$ cat src/rtl/sc_types_pkg.sv
// Shared grid-monitor types: the grid_state_t encoding seen by the charging FSM,
// the classification limits record, and the zone classification helper.
package sc_types_pkg;

    typedef enum logic [1:0] {
        GRID_NORMAL   = 2'd0,
        GRID_UNSTABLE = 2'd1,
        GRID_CRITICAL = 2'd2
    } grid_state_t;

    // Zone boundaries. Codes are carried at 16 bits so one helper serves any ADC width up to 16.
    typedef struct packed {
        logic [15:0] crit_lo;
        logic [15:0] norm_lo;
        logic [15:0] norm_hi;
        logic [15:0] crit_hi;
    } grid_limits_t;

    // Unsigned zone classification. Out-of-band codes are critical; the normal band sits inside the unstable band.
    function automatic grid_state_t sc_grid_classify(input logic [15:0] code, input grid_limits_t limits);
        grid_state_t zone;
        if ((code < limits.crit_lo) || (code > limits.crit_hi)) begin
            zone = GRID_CRITICAL;
        end else if ((code >= limits.norm_lo) && (code <= limits.norm_hi)) begin
            zone = GRID_NORMAL;
        end else begin
            zone = GRID_UNSTABLE;
        end
        return zone;
    endfunction

endpackage

$ cat src/rtl/sc_sample_watchdog.sv
// Sample-stream watchdog: counts idle cycles, strobes timeout_hit on the edge the
// idle count reaches TIMEOUT_CYC, and holds sample_timeout until the next sample.
module sc_sample_watchdog #(
    parameter int TIMEOUT_CYC = 1000
) (
    input  logic clk,
    input  logic reset,
    input  logic sample_valid,
    output logic timeout_hit,
    output logic sample_timeout
);

    localparam int WD_W = $clog2(TIMEOUT_CYC + 1);
    localparam logic [WD_W-1:0] WD_LIMIT = WD_W'(TIMEOUT_CYC);
    localparam logic [WD_W-1:0] WD_LAST  = WD_W'(TIMEOUT_CYC - 1);

    logic [WD_W-1:0] wd_cnt;

    // A sample on the would-be timeout edge suppresses the strobe; once saturated the strobe cannot repeat.
    assign timeout_hit = !sample_valid && (wd_cnt == WD_LAST);

    // Idle counter saturates at the limit; the sticky timeout flag drops as soon as samples resume.
    always_ff @(posedge clk) begin
        if (reset) begin
            wd_cnt         <= '0;
            sample_timeout <= 1'b0;
        end else if (sample_valid) begin
            wd_cnt         <= '0;
            sample_timeout <= 1'b0;
        end else begin
            if (wd_cnt != WD_LIMIT) begin
                wd_cnt <= wd_cnt + WD_W'(1);
            end
            if (timeout_hit) begin
                sample_timeout <= 1'b1;
            end
        end
    end

endmodule

$ cat src/rtl/sc_grid_monitor.sv
// Grid monitor: classifies ADC voltage samples, debounces the zone (fast degrade,
// slow recovery), forces CRITICAL when samples stop, and publishes grid_state.
// Optional event counters are built when SC_GRID_STATS_EN is defined.
module sc_grid_monitor
    import sc_types_pkg::*;
#(
    parameter int ADC_W       = 12,
    parameter int NORM_LO     = 1800,
    parameter int NORM_HI     = 2300,
    parameter int CRIT_LO     = 1500,
    parameter int CRIT_HI     = 2600,
    parameter int DEG_CNT     = 4,
    parameter int CRIT_CNT    = 2,
    parameter int RECOV_CNT   = 16,
    parameter int TIMEOUT_CYC = 1000
) (
    input  logic             clk,
    input  logic             reset,
    input  logic             sample_valid,
    input  logic [ADC_W-1:0] sample_data,
    output logic [1:0]       grid_state,
    output logic             state_valid,
    output logic             critical_pulse,
`ifdef SC_GRID_STATS_EN
    output logic [15:0]      unstable_events,
    output logic [15:0]      critical_events,
`endif
    output logic             sample_timeout
);

    localparam int CAND_MAX = (RECOV_CNT > DEG_CNT) ?
                              ((RECOV_CNT > CRIT_CNT) ? RECOV_CNT : CRIT_CNT) :
                              ((DEG_CNT > CRIT_CNT) ? DEG_CNT : CRIT_CNT);
    localparam int CAND_W = $clog2(CAND_MAX + 1);
    localparam int ACC_W  = $clog2(RECOV_CNT + 1);

    localparam logic [CAND_W-1:0] CAND_SAT = CAND_W'(CAND_MAX);
    localparam logic [CAND_W-1:0] DEG_T    = CAND_W'(DEG_CNT);
    localparam logic [CAND_W-1:0] CRIT_T   = CAND_W'(CRIT_CNT);
    localparam logic [CAND_W-1:0] RECOV_T  = CAND_W'(RECOV_CNT);
    localparam logic [ACC_W-1:0]  ACC_FULL = ACC_W'(RECOV_CNT);

    localparam grid_limits_t LIMITS = '{
        crit_lo: 16'(CRIT_LO),
        norm_lo: 16'(NORM_LO),
        norm_hi: 16'(NORM_HI),
        crit_hi: 16'(CRIT_HI)
    };

    grid_state_t       gs_q, gs_d;
    grid_state_t       cand_zone_q, cand_zone_d;
    grid_state_t       zone;
    logic [CAND_W-1:0] cand_cnt_q, cand_cnt_d;
    logic [CAND_W-1:0] threshold;
    logic [ACC_W-1:0]  acc_q, acc_d;
    logic              valid_q, valid_d;
    logic              pulse_q, pulse_d;
    logic              timeout_hit;

    sc_sample_watchdog #(
        .TIMEOUT_CYC (TIMEOUT_CYC)
    ) u_watchdog (
        .clk            (clk),
        .reset          (reset),
        .sample_valid   (sample_valid),
        .timeout_hit    (timeout_hit),
        .sample_timeout (sample_timeout)
    );

    assign zone = sc_grid_classify(16'(sample_data), LIMITS);

    assign grid_state     = gs_q;
    assign state_valid    = valid_q;
    assign critical_pulse = pulse_q;

    // Debounce target threshold: any move into CRITICAL is fast, NORMAL->UNSTABLE is medium, every improvement is slow.
    always_comb begin
        threshold = RECOV_T;
        if (zone == GRID_CRITICAL) begin
            threshold = CRIT_T;
        end else if ((zone == GRID_UNSTABLE) && (gs_q == GRID_NORMAL)) begin
            threshold = DEG_T;
        end
    end

    // Next-state logic: watchdog expiry overrides the sample path; otherwise each valid sample advances debounce and warm-up.
    always_comb begin
        gs_d        = gs_q;
        cand_zone_d = cand_zone_q;
        cand_cnt_d  = cand_cnt_q;
        acc_d       = acc_q;
        valid_d     = valid_q;
        pulse_d     = 1'b0;

        if (timeout_hit) begin
            // Warm-up restarts so state_valid requalifies only after a fresh run of samples.
            gs_d       = GRID_CRITICAL;
            cand_cnt_d = '0;
            valid_d    = 1'b0;
            acc_d      = '0;
        end else if (sample_valid) begin
            if (acc_q != ACC_FULL) begin
                acc_d = acc_q + ACC_W'(1);
                if (acc_d == ACC_FULL) begin
                    valid_d = 1'b1;
                end
            end

            if (zone == gs_q) begin
                cand_cnt_d = '0;
            end else begin
                if (zone != cand_zone_q) begin
                    cand_zone_d = zone;
                    cand_cnt_d  = CAND_W'(1);
                end else if (cand_cnt_q != CAND_SAT) begin
                    cand_cnt_d = cand_cnt_q + CAND_W'(1);
                end
                if (cand_cnt_d >= threshold) begin
                    gs_d       = zone;
                    cand_cnt_d = '0;
                end
            end
        end

        if ((gs_d == GRID_CRITICAL) && (gs_q != GRID_CRITICAL)) begin
            pulse_d = 1'b1;
        end
    end

    // State register; reset wins over every sample or watchdog event on the same edge.
    always_ff @(posedge clk) begin
        if (reset) begin
            gs_q        <= GRID_UNSTABLE;
            cand_zone_q <= GRID_UNSTABLE;
            cand_cnt_q  <= '0;
            acc_q       <= '0;
            valid_q     <= 1'b0;
            pulse_q     <= 1'b0;
        end else begin
            gs_q        <= gs_d;
            cand_zone_q <= cand_zone_d;
            cand_cnt_q  <= cand_cnt_d;
            acc_q       <= acc_d;
            valid_q     <= valid_d;
            pulse_q     <= pulse_d;
        end
    end

`ifdef SC_GRID_STATS_EN
    // Saturating counts of entries into UNSTABLE and CRITICAL, watchdog entries included.
    always_ff @(posedge clk) begin
        if (reset) begin
            unstable_events <= '0;
            critical_events <= '0;
        end else begin
            if ((gs_d == GRID_UNSTABLE) && (gs_q != GRID_UNSTABLE) && (unstable_events != 16'hFFFF)) begin
                unstable_events <= unstable_events + 16'd1;
            end
            if ((gs_d == GRID_CRITICAL) && (gs_q != GRID_CRITICAL) && (critical_events != 16'hFFFF)) begin
                critical_events <= critical_events + 16'd1;
            end
        end
    end
`endif

endmodule
$ cat config.mk
export PLATFORM = asap7
export DESIGN_NAME = sc_grid_monitor
export DESIGN_NICKNAME = d
export VERILOG_FILES = /design/src/rtl/sc_types_pkg.sv /design/src/rtl/sc_sample_watchdog.sv /design/src/rtl/sc_grid_monitor.sv
export SDC_FILE = /design/constraint.sdc
export NUM_CORES = 1
export LEC_CHECK = 0
export BUFFER_PORTS_ARGS = -buffer_cell BUFx4_ASAP7_75t_R
export CORE_MARGIN = 3
export CORE_UTILIZATION = 50
export CORNER = TC
export CTS_CLUSTER_DIAMETER = 20
export DETAILED_ROUTE_END_ITERATION = 8
export GPL_TIMING_DRIVEN = 0
export PLACE_DENSITY = 0.72
export SYNTH_ARGS = -nofsm -noshare
export SYNTH_HDL_FRONTEND = slang
export SYNTH_HIERARCHICAL = 1
export SYNTH_MINIMUM_KEEP_SIZE = 0
export SYNTH_SLANG_ARGS = --single-unit
export TNS_END_PERCENT = 1
$ cat constraint.sdc
# times in ps, capacitances in fF
create_clock -name clk -period 330 [get_ports clk]
set_input_delay 49.5 -clock clk [delete_from_list [all_inputs] [get_ports clk]]
set_output_delay 49.5 -clock clk [all_outputs]
set_load 5 [all_outputs]
==> flow_summary.yaml, run 1 <==
flow_run:
  drv_cap: 0
cts:
  root_buffer: "BUFx2"
  cts_tree: "done"
  holdBufCountCts: 0
  numCtsBuffers: 3
  htreeDepth: 1
  clock_path_buffers: 2
  clkTransAtPathRegs_ps: 47
  cts.sinks: 26
  insertion_delay_ps: 52
finish:
  final_common_cell: "DFFHQNx1"
  final_nets: 239
  diodes: 0
  drive_gt1_share_pct: 37.2
  fin_area_sq_um: 28.2
  final_cell_mix: "26 x DFFHQNx1, 23 x INVx1, 18 x BUFx4"
  syn_to_final_growth_pct: 19.6
drt:
  drcViolationCount: 0
  routed_wirelength_microns: 455
  drt_iter0_markers: 63
  drtPass1Iterations: 2
  ant_nets: 0
  num_vias: 1753
  wl_per_cell_microns: 1.68
  viasPerCell: 6.47
global_route:
  grt_max_degree: 16
  grt_usage_pct: 3.28
  first_global_vias: 1697
  globalRoute.totalOverflow: 0
  grt_pass1_wl_microns: 730
worst_setup_path:
  startpoint_type: "register"
  path_class: "register to register"
  crit_required_ps: 375
  startpoint: "cand_cnt_q[0]"
  reg2reg_slack_ps: 11
  r2r_end: "cand_cnt_q[2]"
  arrival_ps: 364
  end_kind: "register"
  crit_end: "cand_cnt_q[2]"
  r2r_start: "cand_cnt_q[0]"
  path_max_fanout: 5
  r2r_cells: 9
synth:
  synth_top_area_share_pct: 32.2
  yosysSeqAreaShare_pct: 32.2
  yosysUniqueCellTypes: 36
  syn-instance-count: 190
  ys_top_cells_by_area: "DFFHQNx1 32%, AND3x1 5.9%, NAND2x1 5.6%"
  yosys.area.top_type: "DFFHQNx1"
  synth_seq_cells: 26
  syn-num-nets: 205
  ys.flop_type: "DFFHQNx1"
  synthesis.area_sq_um: 23.6
  syn_avg_cell_area_sq_um: 0.124
  ys_warn_count: 33
  synth-async-reset-ratio_pct: 0
worst_hold_path:
  hold_class: "input port to register"
sta:
  fin_crit_sh_pct: 96.7
  fin_worst_skew_ps: 5.62
  rsz0062_at_grt: "false"
  timing.slew.headroom_pct: 77.7
  hold_viol: 0
  fin_ws_ps: 10.7
  tightest_slew_ps: 71.2
  finalSetupViolCount: 0
  holdWs_ps: 12.4
  max_clock_freq_ghz: 3.13
  drv_slew: 0
  tns_ps: 0
  post-route-min-period_ps: 319
place:
  detailed_place_hpwl_microns: 358
  gp_congestion: 0.515
  portBuffers: 18
  pre_cts_slack_ps: -36.5
  placed_cell_area_sq_um: 26.8
floorplanning:
  die_w_microns: 12.9
  start_util_pct: 53.4
  die_area_sq_um: 165
  ios: 20
  rows: 24
  die_h_microns: 12.9
  core_sq_um: 44.1
pwr:
  powerDensity_nw_per_um2: 6350
  ir_worst_vdd_v: 0.00171
  leakage_nw: 26.4
status:
  status: "finished, final reports clean"
## metrics by stage
stage	utilization (%)	total power (W)	instances
6_report	63.9	0.000179	271
5_1_grt	63.9	0.000184	271
4_1_cts	63.3	0.000178	268
3_5_place_dp	60.8	0.000140	256
3_3_place_gp	60.8	0.000139	256
2_1_floorplan	-	0.000130	190
## final cells by class
class	instances	area, sq um
Tap cell	48	1.40
Timing Repair Buffer	30	2.89
Clock inverter	1	0.0729
Clock buffer	3	0.219
Fill cell	266	15.9
Multi-Input combinational cell	135	14.5
Buffer	4	0.452
Inverter	24	1.06
Sequential cell	26	7.58
## what timing repair did
| item | CTS | global route |
|---|---|---|
| pin swaps | 2 | 4 |
| gates resized for setup | 2 | 2 |
| setup buffers | 8 | 4 |
| setup endpoints to repair | 4 | 3 |
## power by group
group	switching [W]	internal, W	total (W)	leakage [nW]
clock	0.0000292	0.0000108	0.0000400	0.281
sequential	0.00000228	0.0000956	0.0000979	5.72
combinational	0.0000201	0.0000209	0.0000410	20.4
## per-layer routing
metal | vias to the layer above | track usage [%] | wire [microns]
M4 | 10 | 1.87 | 56
M5 | 2 | 1.30 | 15
M3 | 73 | 6.09 | 210
M1 | 740 | - | -
M2 | 928 | 6.75 | 172
M6 | 0 | 0 | 0
M7 | - | 0 | 0
## worst max-delay path, cell delays in order (launching register included)
cell      delay (ps)
DFFHQNx1          61
BUFx6f            23
OR3x1             33
OR2x6             31
AND2x4            22
AND5x2            31
AOI211x1          21
AND4x2            43
AO32x1            26
AND2x2            21
## state kept, by name (all words and copies together), names as in the netlist
name	flops
u_watchdog/sample_timeout	1
grid_state	2
u_watchdog/wd_cnt	10
critical_pulse	1
cand_cnt_q	4
cand_zone_q	2
acc_q	5
state_valid	1
## how the worst min path moves through the flow
stage / startpoint / end / slack [ps] / depth (start not counted)
floorplan: reset / grid_state[1] / 47 / 1
global placement: u_watchdog/sample_timeout / u_watchdog/sample_timeout / 53 / 1
detailed placement: u_watchdog/sample_timeout / u_watchdog/sample_timeout / 54 / 1
CTS: reset / grid_state[1] / 12 / 2
global route: reset / grid_state[1] / 9 / 2
finish: reset / grid_state[1] / 12 / 2
## cells in the mapped netlist, types with 4 or more instances
library cell and count:
AND4x1 4, INVx1 24, AND2x2 14, NOR2x1 10, OA211x2 5, AND5x1 5
AO21x1 4, DFFHQNx1 26, OA21x2 6, AND3x1 16, OAI21x1 6, OR2x2 4
NAND2x1 15, OR3x1 12
## cells by family (layout without fill, tap and decap cells)
kind of cell / after synthesis / in the layout / share of synthesized area, %
AO/OA/AOI/OAI: 37 / 37 / 19.9
XOR/XNOR: 4 / 4 / 2.72
buffers and inverters: 29 / 62 / 6.75
flip-flops: 26 / 26 / 32.2
AND/OR/NAND/NOR: 94 / 94 / 38.4
Note: power is estimated with default switching activity, not from simulation.
==> inputs of run 2 (changes only) <==
--- a/config.mk
+++ b/config.mk
@@ -5,6 +5,7 @@
 export SDC_FILE = /design/constraint.sdc
 export NUM_CORES = 1
 export LEC_CHECK = 0
+export ABC_AREA = 1
 export BUFFER_PORTS_ARGS = -buffer_cell BUFx4_ASAP7_75t_R
 export CORE_MARGIN = 3
 export CORE_UTILIZATION = 50
@@ -12,7 +13,7 @@
 export CTS_CLUSTER_DIAMETER = 20
 export DETAILED_ROUTE_END_ITERATION = 8
 export GPL_TIMING_DRIVEN = 0
-export PLACE_DENSITY = 0.72
+export PLACE_DENSITY = 0.71
 export SYNTH_ARGS = -nofsm -noshare
 export SYNTH_HDL_FRONTEND = slang
 export SYNTH_HIERARCHICAL = 1
==> run 2 against run 1 <==
  * Critical path depth rose by 6
  * Via count fell by 0.57%
  * Worst setup slack improved by 1.6 ps
  * Routed wire length fell by 7.7%
  * Largest cell class unchanged
  * Largest power group unchanged
==> flow_summary.yaml, run 2 <==
worst_setup_path:
  arrival_ps: 357
  end_kind: "register"
  startpoint_type: "input port"
  startpoint: "sample_data[8]"
  r2r_start: "u_watchdog/wd_cnt[5]"
  crit_required_ps: 369
  path_class: "input port to register"
  path_max_fanout: 6
drt:
  ant_nets: 0
  drt_iter0_markers: 25
  routed_wirelength_microns: 420
  wl_per_cell_microns: 1.32
  drcViolationCount: 0
  num_vias: 1743
  viasPerCell: 5.48
  drtPass1Iterations: 2
sta:
  drv_slew: 0
  max_clock_freq_ghz: 3.15
  post-route-min-period_ps: 318
  tightest_slew_ps: 83.5
  fin_ws_ps: 12.4
  finalSetupViolCount: 0
  timing.slew.headroom_pct: 73.9
  hold_viol: 0
  fin_worst_skew_ps: 4.52
  rsz0062_at_grt: "false"
  fin_crit_sh_pct: 96.2
cts:
  clkTransAtPathRegs_ps: 44
  insertion_delay_ps: 51
  htreeDepth: 1
  cts_tree: "done"
  cts_resized: 0
  cts.sinks: 26
  root_buffer: "BUFx2"
  numCtsBuffers: 3
  clock_path_buffers: 2
global_route:
  grt_max_degree: 15
  m4_usage_pct: 1.20
  globalRoute.totalOverflow: 0
  grt_usage_pct: 3.01
  grt_pass1_wl_microns: 743
  use_m2_pct: 6.93
  busiest_layer: "M2"
  first_global_vias: 1664
  grt.m3_usage_pct: 5.14
floorplanning:
  start_util_pct: 52.4
  die_h_microns: 13.6
  die_area_sq_um: 184
  die_w_microns: 13.6
  core_sq_um: 54.7
  rows: 27
  ios: 20
finish:
  nFillCells: 290
  regMostFlops: "u_watchdog/wd_cnt"
  diodes: 0
  top_regs: "u_watchdog/wd_cnt x10, acc_q x5, cand_cnt_q x4"
  syn_to_final_growth_pct: 14.8
  final_common_cell: "INVx1"
  drive_gt1_share_pct: 32.6
  largest_reg_flops: 10
  final_nets: 280
  final_cell_mix: "36 x INVx1, 26 x NAND2x1, 26 x DFFHQNx1"
place:
  detailed_place_hpwl_microns: 367
  pre_cts_slack_ps: -55.5
  gp_congestion: 0.531
  portBuffers: 17
synth:
  yosysUniqueCellTypes: 29
  synth_seq_cells: 26
  syn_avg_cell_area_sq_um: 0.120
  yosysSeqAreaShare_pct: 26.4
  yosys-top-cells-count: "36 x INVx1, 26 x DFFHQNx1, 26 x NAND2x1"
  synthesis.area_sq_um: 28.7
  ys.flop_type: "DFFHQNx1"
  synth-async-reset-ratio_pct: 0
  yosysMostFrequentCell: "INVx1"
  ys_top_cells_by_area: "DFFHQNx1 26%, NAND2x1 7.9%, AOI21x1 7.7%"
  ys_warn_count: 33
  synth_top_area_share_pct: 26.4
  syn-instance-count: 239
  syn-num-nets: 254
  yosys.area.top_type: "DFFHQNx1"
pwr:
  ir_worst_vdd_v: 0.00181
  finalPower_w: 0.000189
  powerDensity_nw_per_um2: 5750
  leakage_nw: 27.9
status:
  status: "finished, final reports clean"
worst_hold_path:
  hold_class: "input port to register"
  worstHoldStart: "reset"
flow_run:
  drv_cap: 0
[run 2: changes by cell type after synthesis, moves of 5 or more]
cell / before / now
AND5x1: 5 / 0
INVx1: 24 / 36
AND3x1: 16 / 7
OR3x1: 12 / 0
OAI21x1: 6 / 16
NOR2x2: 0 / 10
NOR2x1: 10 / 25
NAND2x1: 15 / 26
OA211x2: 5 / 0
AOI21x1: 2 / 19
NAND3x1: 2 / 10
[run 2: layer usage]
metal / vias to the layer above / wire length, microns
M7: - / 0
M3: 48 / 186
M6: 0 / 0
M5: 0 / 22
M1: 796 / -
M2: 889 / 177
M4: 10 / 33
[run 2: kinds of logic (layout without fill, tap and decap cells)]
kind of cell	Yosys count	after routing	synth area share, %
buffers and inverters	47	72	8.79
AOI/OAI and AO/OA	56	56	21.8
DFF	26	26	26.4
xor gates and xnor gates	5	5	2.85
and+or+nand+nor	105	105	40.1
[run 2: metrics by stage]
step	TNS (ps)	hold slack [ps]	area [sq um]	util (%)	cells
after floorplan	-43.8	52.0	28.9	-	239
after global placement	-340	53.7	32.2	58.8	310
after detailed placement	-356	53.8	32.2	58.8	310
after CTS	0	29.3	32.5	59.4	314
after global routing	0	29.3	32.9	60.2	318
final	0	31.9	32.9	60.2	318
[run 2: where the power goes]
part,internal (W),switching [W]
combinational,0.0000211,0.0000278
clock,0.0000150,0.0000279
sequential,0.0000955,0.00000217
total,0.000132,0.0000579
[run 2: worst paths after layout]
| path | cells past startpoint | slack (ps) | to |
|---|---|---|---|
| hold / removal | 3 | 32 | grid_state[1] |
| setup reg to reg | 9 | 32 | acc_q[2] |
| hold reg to reg | 1 | 52 | u_watchdog/sample_timeout |
| setup / recovery | 15 | 12 | critical_pulse |
[run 2: worst max-delay path: stages]
cell and delay [ps]:
BUFx4 27, INVx1 17, NAND2x2 13, NOR2x1 17, AOI21x1 14, NAND2x1 16
AOI21x1 24, XOR2x1 33, OAI21x1 20, INVx4 19, AND2x4 24, OAI21x1 23
AND2x2 31, OAI21x1 15, NOR2x2 11
[run 2: what timing repair did]
item / in CTS / in global routing
hold buffers: 0 / 0
setup buffers: 0 / 4
endpoints found under the setup margin: 0 / 6
[run 2: final cells by class]
cell class	instances	area (sq um)	area share, %
clock buffer	4	0.335	1.02
timing repair buffer	21	2.14	6.51
sequential	26	7.58	23.0
buffer	2	0.379	1.15
tap	54	1.57	4.78
inverter	45	2.33	7.08
multi-input combinational	166	18.6	56.4
==> inputs of run 3 (changes only) <==
--- a/config.mk
+++ b/config.mk
@@ -12,7 +12,6 @@
 export CORNER = TC
 export CTS_CLUSTER_DIAMETER = 20
 export DETAILED_ROUTE_END_ITERATION = 8
-export GPL_TIMING_DRIVEN = 0
 export PLACE_DENSITY = 0.71
 export SYNTH_ARGS = -nofsm -noshare
 export SYNTH_HDL_FRONTEND = slang
==> run 3 against run 2 <==
  * Worst hold slack got worse by 4.0 ps
  * Sequential share of layout area decreased by 1.0 points
  * Via count increased by 6.9%
  * Largest power group unchanged
==> flow_summary.yaml, run 3 (synthesis gave the netlist of run 2 again) <==
floorplanning:
  die_h_microns: 13.6
  die_w_microns: 13.6
  rows: 27
  core_sq_um: 54.7
  start_util_pct: 52.4
  ios: 20
  die_area_sq_um: 184
finish:
  regMostFlops: "u_watchdog/wd_cnt"
  drive_gt1_share_pct: 37.1
  top_regs: "u_watchdog/wd_cnt x10, acc_q x5, cand_cnt_q x4"
  final_common_cell: "INVx1"
  largest_reg_flops: 10
  final_nets: 299
  postLayoutCoreUtil_pct: 62.9
  diodes: 0
  syn_to_final_growth_pct: 20.0
  final_cell_mix: "36 x INVx1, 26 x NAND2x1, 26 x DFFHQNx1"
  fin_area_sq_um: 34.4
worst_setup_path:
  reg2reg_slack_ps: 31
  startpoint_type: "register"
  arrival_ps: 341
  path_max_fanout: 6
  crit_required_ps: 372
  r2r_end: "acc_q[2]"
  end_kind: "register"
  r2r_start: "u_watchdog/wd_cnt[5]"
  path_class: "register to register"
  r2r_cells: 9
drt:
  drcViolationCount: 0
  drtPass1Iterations: 2
  ant_nets: 0
  wl_per_cell_microns: 1.31
  drt_iter0_markers: 25
  num_vias: 1863
  routed_wirelength_microns: 441
  viasPerCell: 5.53
worst_hold_path:
  hold_class: "input port to register"
  worstHoldStart: "reset"
  holdPathStages: 3
  holdPathEnd: "grid_state[1]"
pwr:
  switching_share_pct: 31.4
  intPower_w: 0.000132
  ir_worst_vdd_v: 0.00145
  powerDensity_nw_per_um2: 5600
  p_comb_share_pct: 28.5
  p_clk_share_pct: 20.8
  leakage_nw: 29.8
  switching_power_w: 0.0000605
  seq_power_share_pct: 50.7
  finalPower_w: 0.000193
cts:
  cts_resized: 0
  holdBufCountCts: 0
  htreeDepth: 1
  root_buffer: "BUFx2"
  clkTransAtPathRegs_ps: 47
  cts_tree: "done"
  numCtsBuffers: 3
  insertion_delay_ps: 53
  cts_setup_buffers: 0
  clock_path_buffers: 2
  cts.sinks: 26
place:
  detailed_place_hpwl_microns: 395
  gp_congestion: 0.524
  portBuffers: 19
  placed_cell_area_sq_um: 34.1
global_route:
  grt_usage_pct: 3.14
  first_global_vias: 1866
  grt_max_degree: 16
  globalRoute.totalOverflow: 0
  grt_pass1_wl_microns: 775
sta:
  tns_ps: 0
  finalSetupViolCount: 0
  post-route-min-period_ps: 299
  fin_crit_sh_pct: 90.7
  hold_viol: 0
  max_clock_freq_ghz: 3.34
  tightest_slew_ps: 71.3
  timing.slew.headroom_pct: 77.7
  fin_worst_skew_ps: 5.61
  drv_slew: 0
  rsz0062_at_grt: "false"
  holdWs_ps: 27.9
flow_run:
  drv_cap: 0
status:
  status: "finished, final reports clean"
run 3: worst max path at each step:
| stage | startpoint | endpoint | slack, ps |
|---|---|---|---|
| after global routing | sample_data[8] | critical_pulse | 13 |
| after detailed placement | sample_data[11] | critical_pulse | -33 |
| final | u_watchdog/wd_cnt[5] | acc_q[2] | 31 |
| after global placement | sample_data[11] | critical_pulse | -28 |
| after floorplan | sample_data[11] | critical_pulse | -15 |
| after CTS | sample_data[11] | critical_pulse | 29 |
run 3: power by group through the flow:
stage	clock, W	combinational [W]	sequential (W)
after floorplan	0	0.0000367	0.000102
final	0.0000401	0.0000550	0.0000977
after CTS	0.0000412	0.0000555	0.0000977
after detailed placement	0	0.0000554	0.000102
after global routing	0.0000443	0.0000580	0.0000980
after global placement	0	0.0000553	0.000102
run 3: critical path, cell delays in order, from the launching register on:
cell,delay (ps)
DFFHQNx1,79
NOR2x2,30
NAND2x2,25
NOR2x2,20
NAND3x2,21
INVx2,11
NOR2x1,23
INVx1,38
NOR2x1,18
OA21x2,23
run 3: through the flow:
stage,cells,worst slack (ps)
final,337,30.5
after global routing,337,13.5
after CTS,337,28.9
after detailed placement,333,-33.4
after global placement,333,-28.1
after floorplan,239,-15.3
run 3: layer usage:
metal / vias up / track usage [%] / wire (microns)
M5: 2 / 1.57 / 25
M7: - / 0 / 0
M6: 0 / 0 / 0
M2: 967 / 6.76 / 171
M4: 14 / 1.13 / 38
M3: 45 / 5.85 / 207
M1: 835 / - / -
run 3: final cells by class:
cell class              instances  area [sq um]
clock buffers                   3         0.219
clock inverters                 1        0.0729
fillers                       324          20.3
inverters                      45          2.33
multi-input cells             166          18.6
flip-flops and latches         26          7.58
well taps                      54          1.57
repair buffers                 42          4.07
